Note: the PDK is modified. The flow below ran on ASAP7 with modified .lib files, in which the cells' delays, pin capacitances and power were randomly rescaled. The results are therefore not those of the original ASAP7. The other PDK files (.lef, .gds, wire RC) are unchanged.

`config.mk`:
```
export PLATFORM = asap7
export DESIGN_NAME = fifo_wr_arbiter_flat
export DESIGN_NICKNAME = d
export VERILOG_FILES = /design/src/rtl/fifo_wr_arbiter_if.sv /design/src/rtl/fifo_wr_arbiter.sv /design/src/flat_wrapper.sv
export SDC_FILE = /design/constraint.sdc
export NUM_CORES = 1
export LEC_CHECK = 0
export BC_NLDM_LIB_FILES = /design/modified/asap7sc7p5t_AO_RVT_FF_nldm_211120.lib /design/modified/asap7sc7p5t_INVBUF_RVT_FF_nldm_220122.lib /design/modified/asap7sc7p5t_OA_RVT_FF_nldm_211120.lib /design/modified/asap7sc7p5t_SIMPLE_RVT_FF_nldm_211120.lib /design/modified/asap7sc7p5t_SEQ_RVT_FF_nldm_220123.lib
export BUFFER_PORTS_ARGS = -buffer_cell BUFx2_ASAP7_75t_R
export CAP_MARGIN = 20
export CORE_MARGIN = 1.5
export CORE_UTILIZATION = 52
export CORNER = BC
export DETAILED_ROUTE_END_ITERATION = 6
export PLACE_DENSITY = 0.79
export SLEW_MARGIN = 20
export SYNTH_ARGS = -nofsm -noshare
export SYNTH_HDL_FRONTEND = slang
export SYNTH_SLANG_ARGS = --single-unit
```
`constraint.sdc`:
```
# times in ps, capacitances in fF
create_clock -name clk -period 416 [get_ports clk]
set_clock_uncertainty 20 [all_clocks]
set_input_delay 41.6 -clock clk [delete_from_list [all_inputs] [get_ports clk]]
set_output_delay 41.6 -clock clk [all_outputs]
set_load 1 [all_outputs]
```
`src/rtl/fifo_wr_arbiter_if.sv`:
```
// Bundle between two write requesters, the arbiter and the FIFO write port.
// slave = arbiter side, master = requesters + FIFO side.
interface fifo_wr_arbiter_if #(
  parameter int DATA_W = 8
);
  logic [1:0]             req_valid;
  logic [1:0][DATA_W-1:0] req_data;
  logic [1:0]             req_ready;
  logic                   lleno;
  logic                   casi_lleno;
  logic                   wr_en;
  logic [DATA_W-1:0]      data_in;
  logic [1:0]             grant;
  logic [7:0]             drop_cnt;

  modport master (
    output req_valid, req_data, lleno, casi_lleno,
    input  req_ready, wr_en, data_in, grant, drop_cnt
  );

  modport slave (
    input  req_valid, req_data, lleno, casi_lleno,
    output req_ready, wr_en, data_in, grant, drop_cnt
  );
endinterface

```
`src/rtl/fifo_wr_arbiter.sv`:
```
// Two-requester round-robin arbiter feeding one FIFO write port, with a
// per-owner burst limit, full/almost-full back-pressure and a stall counter.
module fifo_wr_arbiter #(
  parameter int DATA_W = 8,
  parameter int BURST  = 4
) (
  input  logic             clk,
  input  logic             rst,
  fifo_wr_arbiter_if.slave bus
);

  typedef enum logic [1:0] {
    IDLE = 2'd0,
    OWN0 = 2'd1,
    OWN1 = 2'd2
  } state_t;

  localparam logic [3:0] BC_LAST = 4'(BURST - 1);

  state_t            state_q, state_d;
  logic              rr_q, rr_d;
  logic [3:0]        bc_q, bc_d;
  logic              wr_en_q, wr_en_d;
  logic [DATA_W-1:0] data_in_q, data_in_d;
  logic [7:0]        drop_cnt_q, drop_cnt_d;

  logic own_idx;
  logic other_idx;
  logic owner_valid;
  logic accept;
  logic stall;
  logic owner_exit;

  always_comb begin
    own_idx     = (state_q == OWN1);
    other_idx   = ~own_idx;
    owner_valid = (state_q != IDLE) && bus.req_valid[own_idx];
    // With one slot left, the write already in flight would take it.
    accept      = owner_valid && !bus.lleno && !(bus.casi_lleno && wr_en_q);
    stall       = owner_valid && !accept;
    owner_exit  = (state_q != IDLE) &&
                  ((accept && (bc_q == BC_LAST)) || !owner_valid);
  end

  always_comb begin
    state_d = state_q;
    rr_d    = rr_q;
    bc_d    = bc_q;
    case (state_q)
      IDLE: begin
        bc_d = 4'd0;
        case (bus.req_valid)
          2'b01:   state_d = OWN0;
          2'b10:   state_d = OWN1;
          2'b11:   state_d = rr_q ? OWN1 : OWN0;
          default: state_d = IDLE;
        endcase
      end
      OWN0, OWN1: begin
        if (accept) begin
          bc_d = bc_q + 4'd1;
        end
        if (owner_exit) begin
          rr_d = other_idx;
          bc_d = 4'd0;
          if (bus.req_valid[other_idx]) begin
            state_d = other_idx ? OWN1 : OWN0;
          end else begin
            state_d = IDLE;
          end
        end
      end
      default: state_d = IDLE;
    endcase
  end

  always_comb begin
    wr_en_d    = accept;
    data_in_d  = accept ? bus.req_data[own_idx] : data_in_q;
    drop_cnt_d = drop_cnt_q;
    if (stall && (drop_cnt_q != 8'hFF)) begin
      drop_cnt_d = drop_cnt_q + 8'd1;
    end
  end

  always_ff @(posedge clk or negedge rst) begin
    if (!rst) begin
      state_q    <= IDLE;
      rr_q       <= 1'b0;
      bc_q       <= 4'd0;
      wr_en_q    <= 1'b0;
      data_in_q  <= '0;
      drop_cnt_q <= 8'd0;
    end else begin
      state_q    <= state_d;
      rr_q       <= rr_d;
      bc_q       <= bc_d;
      wr_en_q    <= wr_en_d;
      data_in_q  <= data_in_d;
      drop_cnt_q <= drop_cnt_d;
    end
  end

  assign bus.req_ready = {accept && own_idx, accept && !own_idx};
  assign bus.grant     = {state_q == OWN1, state_q == OWN0};
  assign bus.wr_en     = wr_en_q;
  assign bus.data_in   = data_in_q;
  assign bus.drop_cnt  = drop_cnt_q;

endmodule

```
`src/flat_wrapper.sv`:
```
// flat-port wrapper written by rule: the top's interface ports become plain ports
module fifo_wr_arbiter_flat 
#(
  parameter int DATA_W = 8,
  parameter int BURST  = 4
)
  (clk, rst, bus_req_valid, bus_req_data, bus_lleno, bus_casi_lleno, bus_req_ready, bus_wr_en, bus_data_in, bus_grant, bus_drop_cnt);
  fifo_wr_arbiter_if #(.DATA_W(DATA_W)) bus_i ();
  input  logic clk;
  input  logic rst;
  input wire logic [$bits(bus_i.req_valid)-1:0] bus_req_valid;
  input wire logic [$bits(bus_i.req_data)-1:0] bus_req_data;
  input wire logic [$bits(bus_i.lleno)-1:0] bus_lleno;
  input wire logic [$bits(bus_i.casi_lleno)-1:0] bus_casi_lleno;
  output wire logic [$bits(bus_i.req_ready)-1:0] bus_req_ready;
  output wire logic [$bits(bus_i.wr_en)-1:0] bus_wr_en;
  output wire logic [$bits(bus_i.data_in)-1:0] bus_data_in;
  output wire logic [$bits(bus_i.grant)-1:0] bus_grant;
  output wire logic [$bits(bus_i.drop_cnt)-1:0] bus_drop_cnt;
  assign bus_i.req_valid = bus_req_valid;
  assign bus_i.req_data = bus_req_data;
  assign bus_i.lleno = bus_lleno;
  assign bus_i.casi_lleno = bus_casi_lleno;
  assign bus_req_ready = bus_i.req_ready;
  assign bus_wr_en = bus_i.wr_en;
  assign bus_data_in = bus_i.data_in;
  assign bus_grant = bus_i.grant;
  assign bus_drop_cnt = bus_i.drop_cnt;
  fifo_wr_arbiter #(.DATA_W(DATA_W), .BURST(BURST)) u_core (.clk(clk), .rst(rst), .bus(bus_i));
endmodule
```
`asap7_excerpts/config.mk`:
```
# Some lines of asap7/config.mk
# A value set with ?= is a default, which the design's own settings replace.
export DONT_USE_CELLS          = *x1p*_ASAP7* *xp*_ASAP7*
export DONT_USE_CELLS          += SDF* ICG*
export PLACE_DENSITY ?= 0.60
export MIN_ROUTING_LAYER       ?= M2
export MIN_CLK_ROUTING_LAYER   ?= M4
export MAX_ROUTING_LAYER       ?= M7
```
`asap7_excerpts/tech.lef`:
```
# Some lines of asap7/lef/asap7_tech_1x_201209.lef
LAYER M1
  TYPE ROUTING ;
  DIRECTION VERTICAL ;
  PITCH 0.036 ;
  WIDTH 0.018 ;
END M1
LAYER M2
  TYPE ROUTING ;
  DIRECTION HORIZONTAL ;
  WIDTH 0.018 ;
  PITCH 0.045 0.036 ;
END M2
LAYER M3
  TYPE ROUTING ;
  DIRECTION VERTICAL ;
  PITCH 0.036 ;
  WIDTH 0.018 ;
END M3
LAYER M4
  TYPE ROUTING ;
  DIRECTION HORIZONTAL ;
  PITCH 0.048 ;
  WIDTH 0.024 ;
END M4
LAYER M5
  TYPE ROUTING ;
  DIRECTION VERTICAL ;
  PITCH 0.048 ;
  WIDTH 0.024 ;
END M5
LAYER M6
  TYPE ROUTING ;
  DIRECTION HORIZONTAL ;
  PITCH 0.064 ;
  WIDTH 0.032 ;
END M6
LAYER M7
  TYPE ROUTING ;
  DIRECTION VERTICAL ;
  PITCH 0.064 ;
  WIDTH 0.032 ;
  TYPE ROUTING ;
  DIRECTION VERTICAL ;
END M7
# Some lines of asap7/lef/asap7sc7p5t_28_R_1x_220121a.lef
SITE asap7sc7p5t
  CLASS CORE ;
  SIZE 0.054 BY 0.270 ;
END asap7sc7p5t
```
`asap7_excerpts/setRC.tcl`:
```
# Some lines of asap7/setRC.tcl
# Resistance in kohm and capacitance in fF, per um of wire. Final timing uses extracted values instead.
set_layer_rc -layer M2 -resistance 4.62311E-02 -capacitance 1.84542E-01
set_layer_rc -layer M3 -resistance 3.63251E-02 -capacitance 1.53955E-01
set_layer_rc -layer M4 -resistance 2.03083E-02 -capacitance 1.89434E-01
set_layer_rc -layer M5 -resistance 1.93005E-02 -capacitance 1.71593E-01
set_layer_rc -layer M6 -resistance 1.18619E-02 -capacitance 1.76146E-01
set_layer_rc -layer M7 -resistance 1.25311E-02 -capacitance 1.47030E-01
set_wire_rc -signal -resistance 3.23151E-02 -capacitance 1.73323E-01
set_wire_rc -clock -resistance 5.13971E-02 -capacitance 1.44549E-01
```
`asap7_excerpts/modified/cells.lib`:
```
/* modified .lib: these are not the original PDK's values */
/* Excerpt of the modified library that the flow read. Cells: for some kinds of gate, the type with
   the most total area after synthesis of the first run. Some cells of the worst setup path after
   layout of the first run are included. Some of that path's arcs have their delay table, with only
   the index points near the path's slews and loads. Of an arc's conditions, only those that set its
   delay on the path are kept. Further tables are examples, with their first few index points only.
   Units and nominal conditions, the same in each file, are given once. Everything else is left out.
   */
/* /design/modified/asap7sc7p5t_AO_RVT_FF_nldm_211120.lib (modified) */
library (asap7sc7p5t_AO_RVT_FF_nldm_211120) {
  delay_model : table_lookup;
  capacitive_load_unit (1,ff);
  leakage_power_unit : "1pW";
  time_unit : "1ps";
  voltage_unit : "1V";
  input_threshold_pct_fall : 50;
  input_threshold_pct_rise : 50;
  nom_voltage : 0.77;
  output_threshold_pct_fall : 50;
  output_threshold_pct_rise : 50;
  slew_lower_threshold_pct_fall : 10;
  slew_lower_threshold_pct_rise : 10;
  slew_upper_threshold_pct_fall : 90;
  slew_upper_threshold_pct_rise : 90;
  lu_table_template (delay_template_7x7_x1) {
    variable_1 : input_net_transition;
    variable_2 : total_output_net_capacitance;
  }
  power_lut_template (power_template_7x7_x1) {
    variable_1 : input_transition_time;
    variable_2 : total_output_net_capacitance;
  }
  cell (AO21x1_ASAP7_75t_R) {
    area : 0.08748;
    leakage_power () {
      value : 83.6554;
    }
    pin (Y) {
      direction : output;
      function : "(A1 * A2) + (B)";
      max_capacitance : 46.08;
      internal_power () {
        related_pin : "B";
        when : "(!A1 * !A2)";
        rise_power (power_template_7x7_x1) {
          index_1 ("5, 10, 20");
          index_2 ("0.72, 1.44");
          values ( \
            "0.184353, 0.193026", \
            "0.175501, 0.182638", \
            "0.170318, 0.176787" \
          );
        }
      }
    }
    pin (A1) {
      direction : input;
      capacitance : 0.496006;
    }
    pin (A2) {
      direction : input;
      capacitance : 0.507338;
    }
    pin (B) {
      direction : input;
      capacitance : 0.50757;
    }
  }
  cell (AO221x1_ASAP7_75t_R) {
    area : 0.1458;
    pin (Y) {
      direction : output;
      function : "(A1 * A2) + (B1 * B2) + (C)";
      max_capacitance : 46.08;
      timing () {
        related_pin : "B2";
        timing_sense : positive_unate;
        timing_type : combinational;
        when : "(A1 * !A2 * B1 * !C)";
        cell_fall (delay_template_7x7_x1) {
          index_1 ("10, 20");
          index_2 ("5.76, 11.52, 23.04");
          values ( \
            "46.9569, 65.3032, 101.133", \
            "50.8685, 69.2252, 105.058" \
          );
        }
      }
    }
    pin (A1) {
      direction : input;
      capacitance : 0.419518;
    }
    pin (A2) {
      direction : input;
      capacitance : 0.39217;
    }
    pin (B1) {
      direction : input;
      capacitance : 0.456348;
    }
    pin (B2) {
      direction : input;
      capacitance : 0.430069;
    }
    pin (C) {
      direction : input;
      capacitance : 0.42753;
    }
  }
}
/* /design/modified/asap7sc7p5t_INVBUF_RVT_FF_nldm_220122.lib (modified) */
library (asap7sc7p5t_INVBUF_RVT_FF_nldm_211120) {
  lu_table_template (delay_template_7x7_x1) {
    variable_1 : input_net_transition;
    variable_2 : total_output_net_capacitance;
  }
  cell (BUFx2_ASAP7_75t_R) {
    area : 0.0729;
    leakage_power () {
      value : 99.1556;
    }
    pin (Y) {
      direction : output;
      function : "A";
      max_capacitance : 92.16;
      timing () {
        related_pin : "A";
        timing_sense : positive_unate;
        timing_type : combinational;
        cell_rise (delay_template_7x7_x1) {
          index_1 ("10, 20");
          index_2 ("1.44, 2.88, 5.76");
          values ( \
            "13.225, 15.3473, 19.1227", \
            "15.7391, 17.8482, 21.6139" \
          );
        }
      }
    }
    pin (A) {
      direction : input;
      capacitance : 0.438552;
    }
  }
  cell (INVx1_ASAP7_75t_R) {
    area : 0.04374;
    leakage_power () {
      value : 19.5697;
    }
    pin (Y) {
      direction : output;
      function : "!A";
      max_capacitance : 46.08;
    }
    pin (A) {
      direction : input;
      capacitance : 0.546973;
    }
  }
  cell (INVx4_ASAP7_75t_R) {
    area : 0.08748;
    pin (Y) {
      direction : output;
      function : "!A";
      max_capacitance : 184.32;
      timing () {
        related_pin : "A";
        timing_sense : negative_unate;
        timing_type : combinational;
        cell_fall (delay_template_7x7_x1) {
          index_1 ("20, 40, 80, 160");
          index_2 ("2.88, 5.76");
          values ( \
            "7.91441, 11.0383", \
            "9.9028, 14.1229", \
            "12.2518, 17.8209", \
            "14.6819, 22.1598" \
          );
        }
      }
    }
    pin (A) {
      direction : input;
      capacitance : 2.07464;
    }
  }
}
/* /design/modified/asap7sc7p5t_OA_RVT_FF_nldm_211120.lib (modified) */
library (asap7sc7p5t_OA_RVT_FF_nldm_211120) {
  lu_table_template (delay_template_7x7_x1) {
    variable_1 : input_net_transition;
    variable_2 : total_output_net_capacitance;
  }
  cell (OA21x2_ASAP7_75t_R) {
    area : 0.10206;
    leakage_power () {
      value : 114.841;
    }
    pin (Y) {
      direction : output;
      function : "(A1 * B) + (A2 * B)";
      max_capacitance : 92.16;
      timing () {
        related_pin : "A1";
        timing_sense : positive_unate;
        timing_type : combinational;
        cell_rise (delay_template_7x7_x1) {
          index_1 ("5, 10, 20");
          index_2 ("1.44, 2.88");
          values ( \
            "18.3049, 21.2666", \
            "20.0153, 22.9777", \
            "23.2947, 26.2266" \
          );
        }
      }
    }
    pin (A1) {
      direction : input;
      capacitance : 0.544154;
    }
    pin (A2) {
      direction : input;
      capacitance : 0.570671;
    }
    pin (B) {
      direction : input;
      capacitance : 0.559962;
    }
  }
}
/* /design/modified/asap7sc7p5t_SIMPLE_RVT_FF_nldm_211120.lib (modified) */
library (asap7sc7p5t_SIMPLE_RVT_FF_nldm_250407) {
  lu_table_template (delay_template_7x7) {
    variable_1 : input_net_transition;
    variable_2 : total_output_net_capacitance;
  }
  power_lut_template (power_template_7x7) {
    variable_1 : input_transition_time;
    variable_2 : total_output_net_capacitance;
  }
  cell (AND3x1_ASAP7_75t_R) {
    area : 0.08748;
    cell_leakage_power : 43.2031;
    leakage_power () {
      value : 43.2031;
    }
    pin (Y) {
      direction : output;
      function : "(A * B * C)";
      max_capacitance : 46.08;
      timing () {
        related_pin : "A";
        timing_sense : positive_unate;
        timing_type : combinational;
        cell_rise (delay_template_7x7) {
          index_1 ("5, 10, 20");
          index_2 ("0.72, 1.44, 2.88");
          values ( \
            "18.5999, 21.6229, 26.7847", \
            "20.0827, 23.0889, 28.2428", \
            "23.0221, 26.044, 31.2141" \
          );
        }
      }
      internal_power () {
        related_pin : "C";
        rise_power (power_template_7x7) {
          index_1 ("5, 10, 20");
          index_2 ("0.72, 1.44");
          values ( \
            "0.459899, 0.472388", \
            "0.446338, 0.458692", \
            "0.433756, 0.441838" \
          );
        }
      }
    }
    pin (A) {
      direction : input;
      capacitance : 0.476925;
    }
    pin (B) {
      direction : input;
      capacitance : 0.447086;
    }
    pin (C) {
      direction : input;
      capacitance : 0.471154;
    }
  }
  cell (NAND2x1_ASAP7_75t_R) {
    area : 0.08748;
    cell_leakage_power : 38.7021;
    leakage_power () {
      value : 38.7021;
    }
    pin (Y) {
      direction : output;
      function : "(!A) + (!B)";
      max_capacitance : 46.08;
      timing () {
        related_pin : "A";
        timing_sense : negative_unate;
        timing_type : combinational;
        cell_rise (delay_template_7x7) {
          index_1 ("5, 10");
          index_2 ("0.72, 1.44, 2.88");
          values ( \
            "9.22838, 11.6111, 16.2427", \
            "11.1788, 13.5758, 18.2389" \
          );
        }
      }
    }
    pin (A) {
      direction : input;
      capacitance : 1.01424;
    }
    pin (B) {
      direction : input;
      capacitance : 1.01572;
    }
  }
  cell (NOR2x1_ASAP7_75t_R) {
    area : 0.08748;
    cell_leakage_power : 25.6888;
    leakage_power () {
      value : 25.6888;
    }
    pin (Y) {
      direction : output;
      function : "(!A * !B)";
      max_capacitance : 46.08;
      timing () {
        related_pin : "B";
        timing_sense : negative_unate;
        timing_type : combinational;
        cell_rise (delay_template_7x7) {
          index_1 ("20, 40, 80, 160");
          index_2 ("0.72, 1.44");
          values ( \
            "8.57162, 11.1883", \
            "10.7982, 14.1995", \
            "13.7164, 18.1695", \
            "17.6553, 23.4376" \
          );
        }
      }
    }
    pin (A) {
      direction : input;
      capacitance : 1.13302;
    }
    pin (B) {
      direction : input;
      capacitance : 1.14836;
    }
  }
  cell (OR2x2_ASAP7_75t_R) {
    area : 0.08748;
    cell_leakage_power : 114.275;
    leakage_power () {
      value : 114.275;
    }
    pin (Y) {
      direction : output;
      function : "(A) + (B)";
      max_capacitance : 92.16;
    }
    pin (A) {
      direction : input;
      capacitance : 0.470778;
    }
    pin (B) {
      direction : input;
      capacitance : 0.469074;
    }
  }
  cell (OR3x2_ASAP7_75t_R) {
    area : 0.10206;
    pin (Y) {
      direction : output;
      function : "(A) + (B) + (C)";
      max_capacitance : 92.16;
      timing () {
        related_pin : "C";
        timing_sense : positive_unate;
        timing_type : combinational;
        cell_fall (delay_template_7x7) {
          index_1 ("5, 10, 20");
          index_2 ("1.44, 2.88, 5.76, 11.52");
          values ( \
            "23.9396, 26.805, 31.4263, 39.199", \
            "24.8172, 27.6774, 32.2976, 40.0718", \
            "26.4825, 29.3388, 33.9659, 41.7308" \
          );
        }
      }
    }
    pin (A) {
      direction : input;
      capacitance : 0.536748;
    }
    pin (B) {
      direction : input;
      capacitance : 0.50277;
    }
    pin (C) {
      direction : input;
      capacitance : 0.527595;
    }
  }
  cell (TIEHIx1_ASAP7_75t_R) {
    area : 0.04374;
    cell_leakage_power : 0.510259;
    leakage_power () {
      value : 0.510259;
    }
    pin (H) {
      direction : output;
      function : "1";
    }
  }
  cell (XNOR2x2_ASAP7_75t_R) {
    area : 0.16038;
    cell_leakage_power : 154.365;
    leakage_power () {
      value : 154.365;
    }
    pin (Y) {
      direction : output;
      function : "(A * B) + (!A * !B)";
      max_capacitance : 92.16;
      timing () {
        related_pin : "A";
        timing_sense : non_unate;
        timing_type : combinational;
        cell_rise (delay_template_7x7) {
          index_1 ("5, 10, 20");
          index_2 ("1.44, 2.88, 5.76");
          values ( \
            "17.4177, 19.3223, 22.7417", \
            "18.3882, 20.2973, 23.7134", \
            "20.0868, 21.9936, 25.4184" \
          );
        }
      }
    }
    pin (A) {
      direction : input;
      capacitance : 0.974016;
    }
    pin (B) {
      direction : input;
      capacitance : 0.912906;
    }
  }
}
/* /design/modified/asap7sc7p5t_SEQ_RVT_FF_nldm_220123.lib (modified) */
library (asap7sc7p5t_SEQ_RVT_FF_nldm_220123) {
  lu_table_template (delay_template_7x7) {
    variable_1 : input_net_transition;
    variable_2 : total_output_net_capacitance;
  }
  power_lut_template (passive_power_template_7x1) {
    variable_1 : input_transition_time;
  }
  cell (DFFASRHQNx1_ASAP7_75t_R) {
    area : 0.37908;
    leakage_power () {
      value : 116.309;
    }
    pin (QN) {
      direction : output;
      function : "IQN";
      max_capacitance : 46.08;
      timing () {
        related_pin : "CLK";
        timing_sense : non_unate;
        timing_type : rising_edge;
        cell_rise (delay_template_7x7) {
          index_1 ("20, 40, 80");
          index_2 ("11.52, 23.04");
          values ( \
            "61.3711, 85.9456", \
            "64.5078, 89.0976", \
            "68.6274, 93.1648" \
          );
        }
      }
    }
    pin (CLK) {
      direction : input;
      capacitance : 0.49812;
      internal_power () {
        when : "(!D * !RESETN * !SETN * !QN)";
        rise_power (passive_power_template_7x1) {
          index_1 ("5, 10, 20");
          values ( \
            "0.525165, 0.517566, 0.510206" \
          );
        }
      }
    }
    pin (D) {
      direction : input;
      capacitance : 0.617195;
    }
    pin (RESETN) {
      direction : input;
      capacitance : 0.79488;
    }
    pin (SETN) {
      direction : input;
      capacitance : 1.15282;
    }
    ff (IQN,IQNN) {
      clear : "!SETN";
      clocked_on : "CLK";
      next_state : "!D";
      preset : "!RESETN";
    }
  }
}
```
(results with the modified .lib)
Word level (Yosys, flattened, before mapping)
Index checks and enable logic that the tools add are counted.
{"block": "totals", "reg_bits": 24, "wordCells": 57}
{"block": "classes", "eq_ne": 9, "n_lt_le_gt_ge": 2, "n_reduce_logical": 22, "mux": 15, "bitwise": 1, "addsub": 2}
{"cell": "8-bit 2-to-1 mux", "count": 2}
{"cell": "1-bit logical AND", "count": 10}
{"cell": "8-bit by 1-bit adder with 8-bit output, second input constant", "count": 1}
{"cell": "2-bit 2-to-1 mux", "count": 4}
{"cell": "4-bit 2-to-1 mux", "count": 2}
{"cell": "8-bit inequality test, second input constant", "count": 1}
{"cell": "4-bit case mux with 2 select lines", "count": 1}
{"cell": "2-bit == test, second input constant", "count": 3}
{"cell": "2-bit case mux with 3 select lines", "count": 1}
{"cell": "1-bit logical NOT", "count": 5}
{"cell": "4-bit by 1-bit adder with 4-bit output, second input constant", "count": 1}
{"cell": "2-bit by 1-bit == test with 1-bit output, second input constant", "count": 2}
{"cell": "4-bit by 2-bit == test with 1-bit output, second input constant", "count": 1}
{"cell": "1-bit by 2-bit less-than comparator with 1-bit output, second input constant", "count": 2}
{"cell": "1-bit 2-to-1 mux", "count": 4}
{"cell": "2-bit case mux with 2 select lines", "count": 1}
{"cell": "2-bit AND reduction", "count": 2}
{"cell": "2-bit nonzero test", "count": 2}
{"cell": "3-bit by 1-bit inequality test with 1-bit output, second input constant", "count": 1}
{"cell": "2-bit logical NOT", "count": 1}
{"cell": "2-bit by 1-bit inequality test with 1-bit output, second input constant", "count": 1}
{"cell": "2-bit OR reduction", "count": 1}
{"cell": "1-bit logical OR", "count": 1}
{"cell": "1-bit NOT", "count": 1}

Logic depth before layout (Yosys ltp)
Gate-level depths: netlist of the first run.
{"block": "depth", "ltp_word": 11, "mapped_depth": 7}

Worst setup path after synthesis of the first run
No wires, ideal clock.
{"block": "synth_path", "kind": "register -> register", "startpoint": "register u_core.bc_q[1]", "endpoint": "register u_core.state_q[1]", "n_path_buf": 1, "setup_slack_ps": 212.9, "stages_incl_launch_ff": 7, "arrival_ps": 171.5, "path_cell_list": "DFFASRHQNx1 > NOR2x1 > AND3x1 > AO22x2 > OA21x2 > AO32x1 > BUFx3"}
{"block": "synth_between", "elab_chain_len": 5}
{"element": "start, declared", "line": "fifo_wr_arbiter.sv:22", "text": "logic [3:0] bc_q, bc_d;"}
{"element": "start signal, assigned", "line": "fifo_wr_arbiter.sv:90", "text": "bc_q <= 4'd0;"}
{"element": "start signal, assigned", "line": "fifo_wr_arbiter.sv:97", "text": "bc_q <= bc_d;"}
{"element": "4-bit by 2-bit == test with 1-bit output", "line": "fifo_wr_arbiter.sv:42", "text": "((accept && (bc_q == BC_LAST)) || !owner_valid);"}
{"element": "1-bit logical AND", "line": "fifo_wr_arbiter.sv:42"}
{"element": "1-bit logical OR", "line": "fifo_wr_arbiter.sv:42"}
{"element": "1-bit logical AND", "line": "fifo_wr_arbiter.sv:41", "text": "owner_exit = (state_q != IDLE) &&"}
{"element": "2-bit by 1-bit inequality test with 1-bit output (no source line)"}
{"element": "end signal, assigned", "line": "fifo_wr_arbiter.sv:95", "text": "state_q <= state_d;"}
{"element": "end, declared", "line": "fifo_wr_arbiter.sv:20", "text": "state_t state_q, state_d;"}
No other way between the ends.
A chain may end at the register's enable or synchronous reset.

Worst setup path in the final report of the first run
{"block": "layout_path", "startpoint": "register u_core.state_q[0]", "endpoint": "output bus_req_ready[1]"}
{"block": "layout_between", "elab_chain_len": 7, "word_cells_on_any_way": 8, "cone_classes": "1 x eq/ne; 2 x mux; 5 x reduce/logical"}
{"element": "2-bit == test", "line": "fifo_wr_arbiter.sv:35", "text": "own_idx = (state_q == OWN1);"}
{"element": "1-bit 2-to-1 mux (implied by the code) (2 in a row)", "line": "fifo_wr_arbiter.sv:37", "text": "owner_valid = (state_q != IDLE) && bus.req_valid[own_idx];"}
{"element": "1-bit logical AND", "line": "fifo_wr_arbiter.sv:37"}
{"element": "1-bit logical AND (2 in a row)", "line": "fifo_wr_arbiter.sv:39", "text": "accept = owner_valid && !bus.lleno && !(bus.casi_lleno && wr_en_q);"}
{"element": "1-bit logical AND *", "line": "fifo_wr_arbiter.sv:104", "text": "assign bus.req_ready = {accept && own_idx, accept && !own_idx};"}
{"element": "end, declared", "line": "flat_wrapper.sv:15", "text": "output wire logic [$bits(bus_i.req_ready)-1:0] bus_req_ready;"}
Mark *: on every way between the ends. The rest lies on a longest branch, timed or not. The select of a mux whose other input is x is not followed.

The excerpt's cells in the synthesized netlist of the first run
{"lib_cell": "DFFASRHQNx1", "count": 24, "area_um2": 9.098}
{"lib_cell": "AND3x1", "count": 14, "area_um2": 1.225}
{"lib_cell": "AO21x1", "count": 14, "area_um2": 1.225}
{"lib_cell": "OA21x2", "count": 12, "area_um2": 1.225}
{"lib_cell": "INVx1", "count": 27, "area_um2": 1.181}
{"lib_cell": "OR2x2", "count": 9, "area_um2": 0.787}
{"lib_cell": "NOR2x1", "count": 8, "area_um2": 0.700}
{"lib_cell": "XNOR2x2", "count": 3, "area_um2": 0.481}
{"lib_cell": "BUFx2", "count": 6, "area_um2": 0.437}
{"lib_cell": "NAND2x1", "count": 5, "area_um2": 0.437}
{"lib_cell": "AO221x1", "count": 1, "area_um2": 0.146}
{"lib_cell": "OR3x2", "count": 1, "area_um2": 0.102}
{"lib_cell": "INVx4", "count": 1, "area_um2": 0.087}
{"lib_cell": "TIEHIx1", "count": 1, "area_um2": 0.044}
{"lib_cell": "other types (18)", "count": 38, "area_um2": 4.418}
{"lib_cell": "all cells", "count": 164, "area_um2": 21.593}

Worst setup path after layout of the first run, arc by arc
Loads are pin plus wire capacitance. Wire resistance can move a delay away from a plain table lookup.
{"block": "layout_launch", "kind": "register -> output", "launch_clk_at_ps": 31.6}
{"lib_cell": "DFFASRHQNx1", "arc": "CLK->QN", "edge_in_out": "rise->rise", "wire_delay_in_ps": 0.0, "input_transition_ps": 26.0, "load_cap_fF": 13.97, "cell_delay_ps": 66.9}
{"lib_cell": "INVx4", "arc": "A->Y", "edge_in_out": "rise->fall", "wire_delay_in_ps": 0.6, "input_transition_ps": 75.0, "load_cap_fF": 2.76, "cell_delay_ps": 11.7}
{"lib_cell": "OR3x2", "arc": "C->Y", "edge_in_out": "fall->fall", "wire_delay_in_ps": 0.1, "input_transition_ps": 17.0, "load_cap_fF": 4.99, "cell_delay_ps": 32.0}
{"lib_cell": "AO221x1", "arc": "B2->Y", "edge_in_out": "fall->fall", "wire_delay_in_ps": 0.3, "input_transition_ps": 20.0, "load_cap_fF": 7.63, "cell_delay_ps": 56.2}
{"lib_cell": "NOR2x1", "arc": "B->Y", "edge_in_out": "fall->rise", "wire_delay_in_ps": 1.3, "input_transition_ps": 59.1, "load_cap_fF": 0.53, "cell_delay_ps": 11.1}
{"lib_cell": "BUFx2", "arc": "A->Y", "edge_in_out": "rise->rise", "wire_delay_in_ps": 0.0, "input_transition_ps": 14.7, "load_cap_fF": 1.26, "cell_delay_ps": 14.1}
{"block": "layout_capture", "arrival_ps": 226.0, "t_required_ps": 354.4, "setup_slack_ps": 128.4}

(results with the modified .lib)
==> results of run 1 <==
[stage by stage]
| stage | hold WS (ps) | power (mW) | util | setup WS, ps |
|---|---|---|---|---|
| after global placement | 16.0 | 0.526 | 0.658 | 170 |
| after CTS | 0.390 | 0.574 | 0.667 | 128 |
| after global routing | 7.73 | 0.591 | 0.669 | 117 |
| after floorplan | 8.08 | 0.481 | - | 213 |
| after detailed placement | 17.7 | 0.530 | 0.658 | 167 |
| final | 9.13 | 0.573 | 0.669 | 128 |
[per-layer routing]
| layer | vias up | track usage | part of all wire |
|---|---|---|---|
| M1 | 650 | - | - |
| M5 | 0 | 0.0214 | 0.056 |
| M4 | 24 | 0.0257 | 0.10 |
| M3 | 94 | 0.114 | 0.45 |
| M2 | 873 | 0.142 | 0.39 |
| M7 | - | 0 | 0 |
| M6 | 0 | 0 | 0 |
[registers in the layout (all words and copies together) (netlist names)]
name	flops
u_core.state_q	2
u_core.rr_q	1
u_core.bus.drop_cnt	8
u_core.bc_q	4
u_core.bus.wr_en	1
u_core.bus.data_in	8
[cell type report]
cell class	instances	area, µm²
fill	236	13.2
multi-input combinational	100	10.3
sequential	24	9.10
timing repair buffer	43	3.13
inverter	30	1.41
tap	46	1.34
tie	24	1.05
clock buffer	4	0.365
[power by group]
part | leakage, nW | internal (mW) | switching (mW)
Sequential | 1.68 | 0.212 | 0.0347
Clock | 0.297 | 0.0219 | 0.0256
Combinational | 8.89 | 0.177 | 0.102
Total | 10.9 | 0.411 | 0.162
[synth_stat cells (5+ instances only)]
cell,n,share of area
AND3x1,14,0.057
AO21x1,14,0.057
AOI21x1,5,0.027
BUFx2,6,0.020
DFFASRHQNx1,24,0.42
INVx1,27,0.055
NAND2x1,5,0.020
NOR2x1,8,0.032
OA21x2,12,0.057
OR2x2,9,0.036
OR3x1,5,0.020
OR5x1,5,0.027
[critical path, cell delays in order (launching register included)]
cell	delay (ps)
DFFASRHQNx1	67
INVx4	12
OR3x2	32
AO221x1	56
NOR2x1	11
BUFx2	14
[placed cells by master (no fill, tap or decap), drive strengths merged]
| cell | Yosys | layout |
|---|---|---|
| OR3 | 6 | 6 |
| NOR2 | 8 | 8 |
| AO21 | 14 | 14 |
| XNOR2 | 3 | 3 |
| OAI21 | 2 | 2 |
| INV | 30 | 30 |
| OA21 | 12 | 12 |
| OR4 | 2 | 2 |
| AOI21 | 5 | 5 |
| AO32 | 1 | 1 |
| AND3 | 14 | 14 |
| NAND2 | 5 | 5 |
| AOI211 | 1 | 1 |
| AO221 | 1 | 1 |
| AOI22 | 2 | 2 |
| BUF | 9 | 47 |
| AO22 | 2 | 2 |
| DFFASRHQN | 24 | 24 |
| OR5 | 5 | 5 |
| OR2 | 9 | 9 |
| AOI221 | 1 | 1 |
| OA211 | 2 | 2 |
| NOR3 | 2 | 2 |
| AND4 | 2 | 2 |
| AND2 | 1 | 1 |
| TIEHI | 1 | 24 |
[repair_timing]
action	in CTS	in global routing
hold endpoints to repair	0	7
gates resized for setup	0	0
hold buffers	0	1
[cells by family after synthesis]
kind of cell,after synthesis,share of synthesized area
other cells,1,0.00203
compound gates,43,0.218
xor+xnor,3,0.0223
buf+inv,39,0.101
flops,24,0.421
simple gates,54,0.236
[worst max path at each step]
stage	end	start
5_1_grt	bus_req_ready[1]	u_core.state_q[0]$_DFFE_PN0P_
6_report	bus_req_ready[1]	u_core.state_q[0]$_DFFE_PN0P_
4_1_cts	bus_req_ready[1]	u_core.state_q[0]$_DFFE_PN0P_
2_1_floorplan	u_core.state_q[1]$_DFFE_PN0P_	u_core.bc_q[1]$_DFFE_PN0P_
3_5_place_dp	bus_req_ready[1]	u_core.state_q[0]$_DFFE_PN0P_
3_3_place_gp	bus_req_ready[1]	u_core.state_q[0]$_DFFE_PN0P_
==> metrics.yaml, run 1 <==
detailed_routing:
  wirelength_m2_um: 169
  drt-total-wl_um: 431
  wl_m4_um: 44
  vias: 1641
  route.detailed.drc: 0
  wl_per_cell_um: 1.59
  drtIter0Drc: 54
  drtPass1Iterations: 3
  wl_m3_um: 193
  ant_nets: 0
  viasPerCell: 6.06
synthesis:
  synthFlopType: "DFFASRHQNx1"
  synth_area_um2: 21.6
  syn_inst: 164
  yosysUniqueCellTypes: 32
  synth.avg_cell_area_um2: 0.132
  synth_seq_area_share: 0.421
  synthArstFlopShare: 1.00
  ys_warn_count: 1
  synth_seq_cells: 24
sta:
  fmax_mhz: 3480
  fin_crit_ps: 288
  slew_viol_final: 0
  min_period_over_period: 0.691
  report.final.setup_viol: 0
  slew_headroom: 0.765
  hold_violations: 0
  rsz0062_at_grt: "false"
  worst_slew_pin_slew_ps: 75.1
  finalSetupTns_ps: 0
floorplan:
  ios: 43
  fp.coreArea_um2: 39.9
  die_w_um: 9.44
  dieArea_um2: 89.2
  initial_core_util: 0.541
  num_rows: 23
  die_h_um: 9.44
worst_setup_path:
  reg2reg_slack_ps: 173
  critical_path_arrival_ps: 226
  cp-end-kind: "output port"
  reg2regPathDepth: 5
  timing.rr.start: "u_core.state_q[0]$_DFFE_PN0P_"
  r2r-end: "u_core.bus.data_in[6]$_DFFE_PN0P_"
  startpoint_type: "flop"
  cp_data_required_time_ps: 354
  criticalPathCategory: "reg -> out"
  crit_path_max_fanout: 19
placed_design:
  io_buffers: 42
  post-dp-hpwl_um: 353
  placed_area_um2: 26.2
  place_congestion: 0.533
  placed_cells: 266
final_layout:
  area_delta_synth_final_pct: 23.6
  final_cell_area_um2: 26.7
  fin_nets: 248
  drive_gt1_frac: 0.351
  fin_cells: 271
  antenna_cells: 0
clock_network:
  clock_path_buffers: 2
  clk_pin_slew_ps: 28
  cts_tree: "built"
  htree_levels: 1
  postCtsSetupBuffers: 0
  clockRootBuffer: "BUFx2"
  clock_latency_ps: 33
  cts_num_sinks: 24
  numCtsBuffers: 3
pwr:
  peakVddDrop_v: 0.00673
  powerDensity_nw_per_um2: 21500
  leakage_nw: 10.9
grt:
  grt_pass1_vias: 1561
  grt_pass1_wl_um: 729
  grt_max_degree: 25
  grt-ovfl-total: 0
  gr-usage-all-layers: 0.0617
hold_path:
  hold_class: "in -> async"
flow_run:
  cap_viol_max_count: 0
run_status:
  status: "finished, final reports clean"
Note: power is estimated with default switching activity, not from simulation.
==> inputs of run 2 (changes only) <==
Clock period 416 ps to 289 ps, I/O delays scaled along.
(results with the modified .lib)
==> metrics.yaml, run 2 (synthesis results as in run 1) <==
floorplan:
  die_h_um: 9.44  # unchanged
  die_w_um: 9.44  # unchanged
  ios: 43  # unchanged
  num_rows: 23  # unchanged
  initial_core_util: 0.541  # unchanged
  fp.coreArea_um2: 39.9  # unchanged
  dieArea_um2: 89.2  # unchanged
detailed_routing:
  drt-total-wl_um: 452  # was 431 µm
  wirelength_m2_um: 163  # was 169 µm
  drtIter0Drc: 36  # was 54
  wl_per_cell_um: 1.64  # was 1.59 µm
  viasPerCell: 6.34  # was 6.06
  wl_m3_um: 213  # was 193 µm
  ant_nets: 0  # unchanged
  route.detailed.drc: 0  # unchanged
  wl_m4_um: 52  # was 44 µm
  vias: 1749  # was 1641
  drtPass1Iterations: 2  # was 3
sta:
  worst_slew_pin_slew_ps: 72.0  # was 75.1 ps
  hold_violations: 0  # unchanged
  fmax_mhz: 4010
  slew_viol_final: 0  # unchanged
  finalSetupTns_ps: 0  # unchanged
  report.final.setup_viol: 0  # unchanged
  rsz0062_at_grt: "false"  # unchanged
  fin_crit_ps: 249
  slew_headroom: 0.775  # was 0.765
  timing.hold.ws_ps: 5.78  # was 9.13 ps
  min_period_over_period: 0.863
worst_setup_path:
  crit_slowest_cell: "AO221x1"  # was DFFASRHQNx1
  critPathMaxStageDelay_ps: 58  # was 67 ps
  cp_data_required_time_ps: 240  # was 354 ps
  reg2reg_slack_ps: 66  # was 173 ps
  critical_path_arrival_ps: 200  # was 226 ps
  crit_chain: "OR3x2 > AO221x1 > NOR2x1 > BUFx2"  # was INVx4 > OR3x2 > AO221x1 > NOR2x1 > BUFx2
  startpoint_type: "flop"  # unchanged
  crit_path_max_fanout: 10  # was 19
  criticalPathCategory: "reg -> out"  # unchanged
  cp-end-kind: "output port"  # unchanged
flow_run:
  cap_viol_max_count: 0  # unchanged
clock_network:
  clockRootBuffer: "BUFx2"  # unchanged
  postCtsSetupBuffers: 0  # unchanged
  numCtsBuffers: 3  # unchanged
  cts_num_sinks: 24  # unchanged
  htree_levels: 1  # unchanged
  clock_path_buffers: 2  # unchanged
  cts_tree: "built"  # unchanged
  clk_pin_slew_ps: 28  # about the same
  clock_latency_ps: 32  # was 33 ps
final_layout:
  fin_nets: 253  # was 248
  fin_cells: 276  # was 271
  drive_gt1_frac: 0.365  # was 0.351
  fillers: 236  # unchanged
  area_delta_synth_final_pct: 25.3  # was 23.6%
  final_cell_mix: "50 x BUFx2, 27 x INVx1, 24 x DFFASRHQNx1, 24 x TIEHIx1"  # was 46 x BUFx2, 27 x INVx1, 24 x DFFASRHQNx1, 24 x TIEHIx1
  final_common_cell: "BUFx2"  # unchanged
  antenna_cells: 0  # unchanged
grt:
  grt_pass1_wl_um: 725  # was 729 µm
  gr-usage-all-layers: 0.0615  # was 0.0617
  grt_max_degree: 19  # was 25
  grt_pass1_vias: 1578  # was 1561
  grt-ovfl-total: 0  # unchanged
pwr:
  leakage_nw: 11.2  # was 10.9 nW
  peakVddDrop_v: 0.00907  # was 0.00673 V
  powerDensity_nw_per_um2: 30600  # was 21500 nW/µm²
run_status:
  status: "finished, final reports clean"  # unchanged
hold_path:
  hold_class: "in -> async"  # unchanged
placed_design:
  io_buffers: 42  # unchanged
  placed_cells: 267  # was 266
  post-dp-hpwl_um: 361  # was 353 µm
  place_congestion: 0.527  # was 0.533
## run 2: area by class of cell
cell class	count	area (µm²)	area share
multi-input combinational	100	10.3	0.380
tie	24	1.05	0.0388
clock buffer	4	0.365	0.0135
sequential	24	9.10	0.336
timing repair buffer	48	3.51	0.130
inverter	30	1.41	0.0523
tap	46	1.34	0.0496
## run 2: path summary, 6_finish.rpt
| kind | to | depth (start not counted) | from |
|---|---|---|---|
| max | bus_req_ready[1] | 4 | u_core.state_q[1]$_DFFE_PN0P_ |
| min | u_core.bus.data_in[4]$_DFFE_PN0P_ | 4 | rst |
| max reg2reg | u_core.bc_q[1]$_DFFE_PN0P_ | 5 | u_core.state_q[1]$_DFFE_PN0P_ |
| min reg2reg | u_core.bus.drop_cnt[4]$_DFFE_PN0P_ | 1 | u_core.bus.drop_cnt[4]$_DFFE_PN0P_ |
| max in group asynchronous | u_core.bus.data_in[6]$_DFFE_PN0P_ | 5 | rst |
| min in group clk | u_core.state_q[1]$_DFFE_PN0P_ | 3 | bus_req_valid[1] |
## run 2: stage by stage
stage           util  area [µm²]  worst slack (ps)  power [mW]
2_1_floorplan      -        22.6              85.9       0.692
5_1_grt        0.678        27.1              35.3       0.853
3_3_place_gp   0.660        26.3              73.8       0.759
3_5_place_dp   0.660        26.3              69.2       0.766
6_report       0.678        27.1              39.7       0.829
4_1_cts        0.678        27.1              41.5       0.831
## run 2: worst max-delay path, delay by kind of cell, from the launching register on
| kind | cells | cell delay, ps |
|---|---|---|
| AO/OA/AOI/OAI | 1 | 58 |
| flip-flops | 1 | 47 |
| AND/OR/NAND/NOR | 2 | 47 |
| buffers and inverters | 1 | 14 |
## run 2: timing repair
action                                 4_1_cts  5_1_grt
hold buffers                                 5        0
endpoints found under the hold margin       25        0
resized for setup                            0        0
## run 2: metal layers
metal / part of all wire / GRT usage
M7: 0 / 0
M6: 0 / 0
M5: 0.051 / 0.0195
M4: 0.12 / 0.0220
M3: 0.47 / 0.124
M2: 0.36 / 0.134
## run 2: power breakdown
group,switching [mW],total [mW],internal [mW]
clock network,0.0364,0.0679,0.0315
registers,0.0414,0.346,0.305
logic,0.157,0.415,0.258
==> inputs of run 3 (changes only) <==
Settings changed: RECOVER_POWER set to 100.
(results with the modified .lib)
==> metrics.yaml, run 3 (synthesis results as in run 1) <==
final_layout:
  final_common_cell: "BUFx2"  # unchanged
  antenna_cells: 0  # unchanged
  final_cell_mix: "50 x BUFx2, 30 x INVx1, 24 x DFFASRHQNx1, 24 x TIEHIx1"  # was 50 x BUFx2, 27 x INVx1, 24 x DFFASRHQNx1, 24 x TIEHIx1
  drive_gt1_frac: 0.343  # was 0.365
  final_cell_area_um2: 26.9  # was 27.1 µm²
  fin_nets: 253  # unchanged
  area_delta_synth_final_pct: 24.7  # was 25.3%
floorplan:
  dieArea_um2: 89.2  # unchanged
  die_w_um: 9.44  # unchanged
  die_h_um: 9.44  # unchanged
  ios: 43  # unchanged
  initial_core_util: 0.541  # unchanged
  fp.coreArea_um2: 39.9  # unchanged
  num_rows: 23  # unchanged
worst_setup_path:
  timing.rr.start: "u_core.state_q[1]$_DFFE_PN0P_"  # unchanged
  r2r-end: "u_core.bus.data_in[2]$_DFFE_PN0P_"  # was u_core.bc_q[1]$_DFFE_PN0P_
  critPathCapture: "bus_req_ready[1]"  # unchanged
  crit_path_max_fanout: 10  # unchanged
  cp_data_required_time_ps: 240  # about the same
  startpoint_type: "flop"  # unchanged
  cp-end-kind: "output port"  # unchanged
  reg2reg_slack_ps: 47  # was 66 ps
  reg2regPathDepth: 4  # was 5
  criticalPathCategory: "reg -> out"  # unchanged
  critical_path_arrival_ps: 202  # was 200 ps
  startpoint: "u_core.state_q[0]$_DFFE_PN0P_"  # was u_core.state_q[1]$_DFFE_PN0P_
sta:
  fin_crit_ps: 251  # was 249 ps
  hold_violations: 0  # unchanged
  min_period_over_period: 0.867  # was 0.863
  slew_headroom: 0.800  # was 0.775
  rsz0062_at_grt: "false"  # unchanged
  report.final.setup_viol: 0  # unchanged
  worst_slew_pin_slew_ps: 63.8  # was 72.0 ps
  slew_viol_final: 0  # unchanged
  fmax_mhz: 3990  # was 4010 MHz
  finalSetupTns_ps: 0  # unchanged
detailed_routing:
  vias: 1768  # was 1749
  route.detailed.drc: 0  # unchanged
  wl_m3_um: 215  # was 213 µm
  drtIter0Drc: 41  # was 36
  ant_nets: 0  # unchanged
  wirelength_m2_um: 163  # unchanged
  viasPerCell: 6.41  # was 6.34
  wl_per_cell_um: 1.64  # about the same
  drt-total-wl_um: 454  # was 452 µm
  drtPass1Iterations: 2  # unchanged
  wl_m4_um: 52  # unchanged
clock_network:
  cts_num_sinks: 24  # unchanged
  clock_path_buffers: 2  # unchanged
  htree_levels: 1  # unchanged
  cts_tree: "built"  # unchanged
  clk_pin_slew_ps: 26  # was 28 ps
  clock_latency_ps: 32  # about the same
  clockRootBuffer: "BUFx2"  # unchanged
  numCtsBuffers: 3  # unchanged
pwr:
  peakVddDrop_v: 0.00902  # was 0.00907 V
  powerDensity_nw_per_um2: 30600  # about the same
  leakage_nw: 11.0  # was 11.2 nW
placed_design:
  place_congestion: 0.527  # unchanged
  post-dp-hpwl_um: 361  # unchanged
  io_buffers: 42  # unchanged
  placed_area_um2: 26.3  # unchanged
grt:
  gr-usage-all-layers: 0.0615  # unchanged
  grt_max_degree: 19  # unchanged
  grt-ovfl-total: 0  # unchanged
  grt_pass1_wl_um: 725  # unchanged
  grt_pass1_vias: 1578  # unchanged
hold_path:
  hold_class: "in -> async"  # unchanged
flow_run:
  cap_viol_max_count: 0  # unchanged
run_status:
  status: "finished, final reports clean"  # unchanged
## run 3: changes by cell type in the layout (fill, tap and decap cells not counted)
cell	change
OR3x2	-1
OR3x1	+1
INVx1	+3
AO22x2	-1
INVx4	-1
AO22x1	+1
INVx3	-2
## run 3: final cells by class
type                       count  area [µm²]
fill                         235        13.0
tie                           24        1.05
clock buffer                   4       0.365
multi-input combinational    100        10.2
tap                           46        1.34
timing repair buffer          48        3.51
sequential                    24        9.10
inverter                      30        1.31
## run 3: how the worst min path moves through the flow
stage / from / to / slack [ps]
after floorplan: rst / u_core.bc_q[0]$_DFFE_PN0P_ / -5
final: rst / u_core.bus.data_in[4]$_DFFE_PN0P_ / 6
after detailed placement: u_core.bc_q[1]$_DFFE_PN0P_ / u_core.bc_q[1]$_DFFE_PN0P_ / 17
after global routing: rst / u_core.bus.data_in[4]$_DFFE_PN0P_ / 5
after CTS: rst / u_core.bus.data_in[4]$_DFFE_PN0P_ / 5
after global placement: u_core.bc_q[1]$_DFFE_PN0P_ / u_core.bc_q[1]$_DFFE_PN0P_ / 16
## run 3: report_power, final
group / internal, mW / switching, mW / total, mW
registers: 0.305 / 0.0396 / 0.344
clock network: 0.0315 / 0.0364 / 0.0679
logic: 0.254 / 0.156 / 0.411
## run 3: worst max-delay path, stage by stage (launching register included)
cell and delay [ps]:
DFFASRHQNx1 36, INVx1 15, OR3x1 33, AO221x1 58, NOR2x1 11, BUFx2 14
## run 3: through the flow
stage / worst slack (ps) / hold slack [ps] / instances / power, mW / util
floorplan: 85.9 / -4.62 / 187 / 0.692 / -
global placement: 73.8 / 16.5 / 267 / 0.759 / 0.660
detailed placement: 69.2 / 17.2 / 267 / 0.766 / 0.660
CTS: 41.5 / 5.15 / 276 / 0.831 / 0.678
global route: 33.0 / 5.26 / 276 / 0.847 / 0.675
finish: 38.5 / 5.98 / 276 / 0.823 / 0.675
## run 3: routing by layer
| layer | GRT usage | vias up | share of wire |
|---|---|---|---|
| M7 | 0 | - | 0 |
| M6 | 0 | 0 | 0 |
| M5 | 0.0195 | 0 | 0.051 |
| M4 | 0.0220 | 26 | 0.11 |
| M3 | 0.124 | 143 | 0.47 |
| M2 | 0.134 | 939 | 0.36 |
| M1 | - | 660 | - |
## run 3: repair_timing
action	CTS	global route
hold buffers	5	0
setup buffers	0	0
endpoints found under the hold margin	25	0
gates resized for setup	0	0
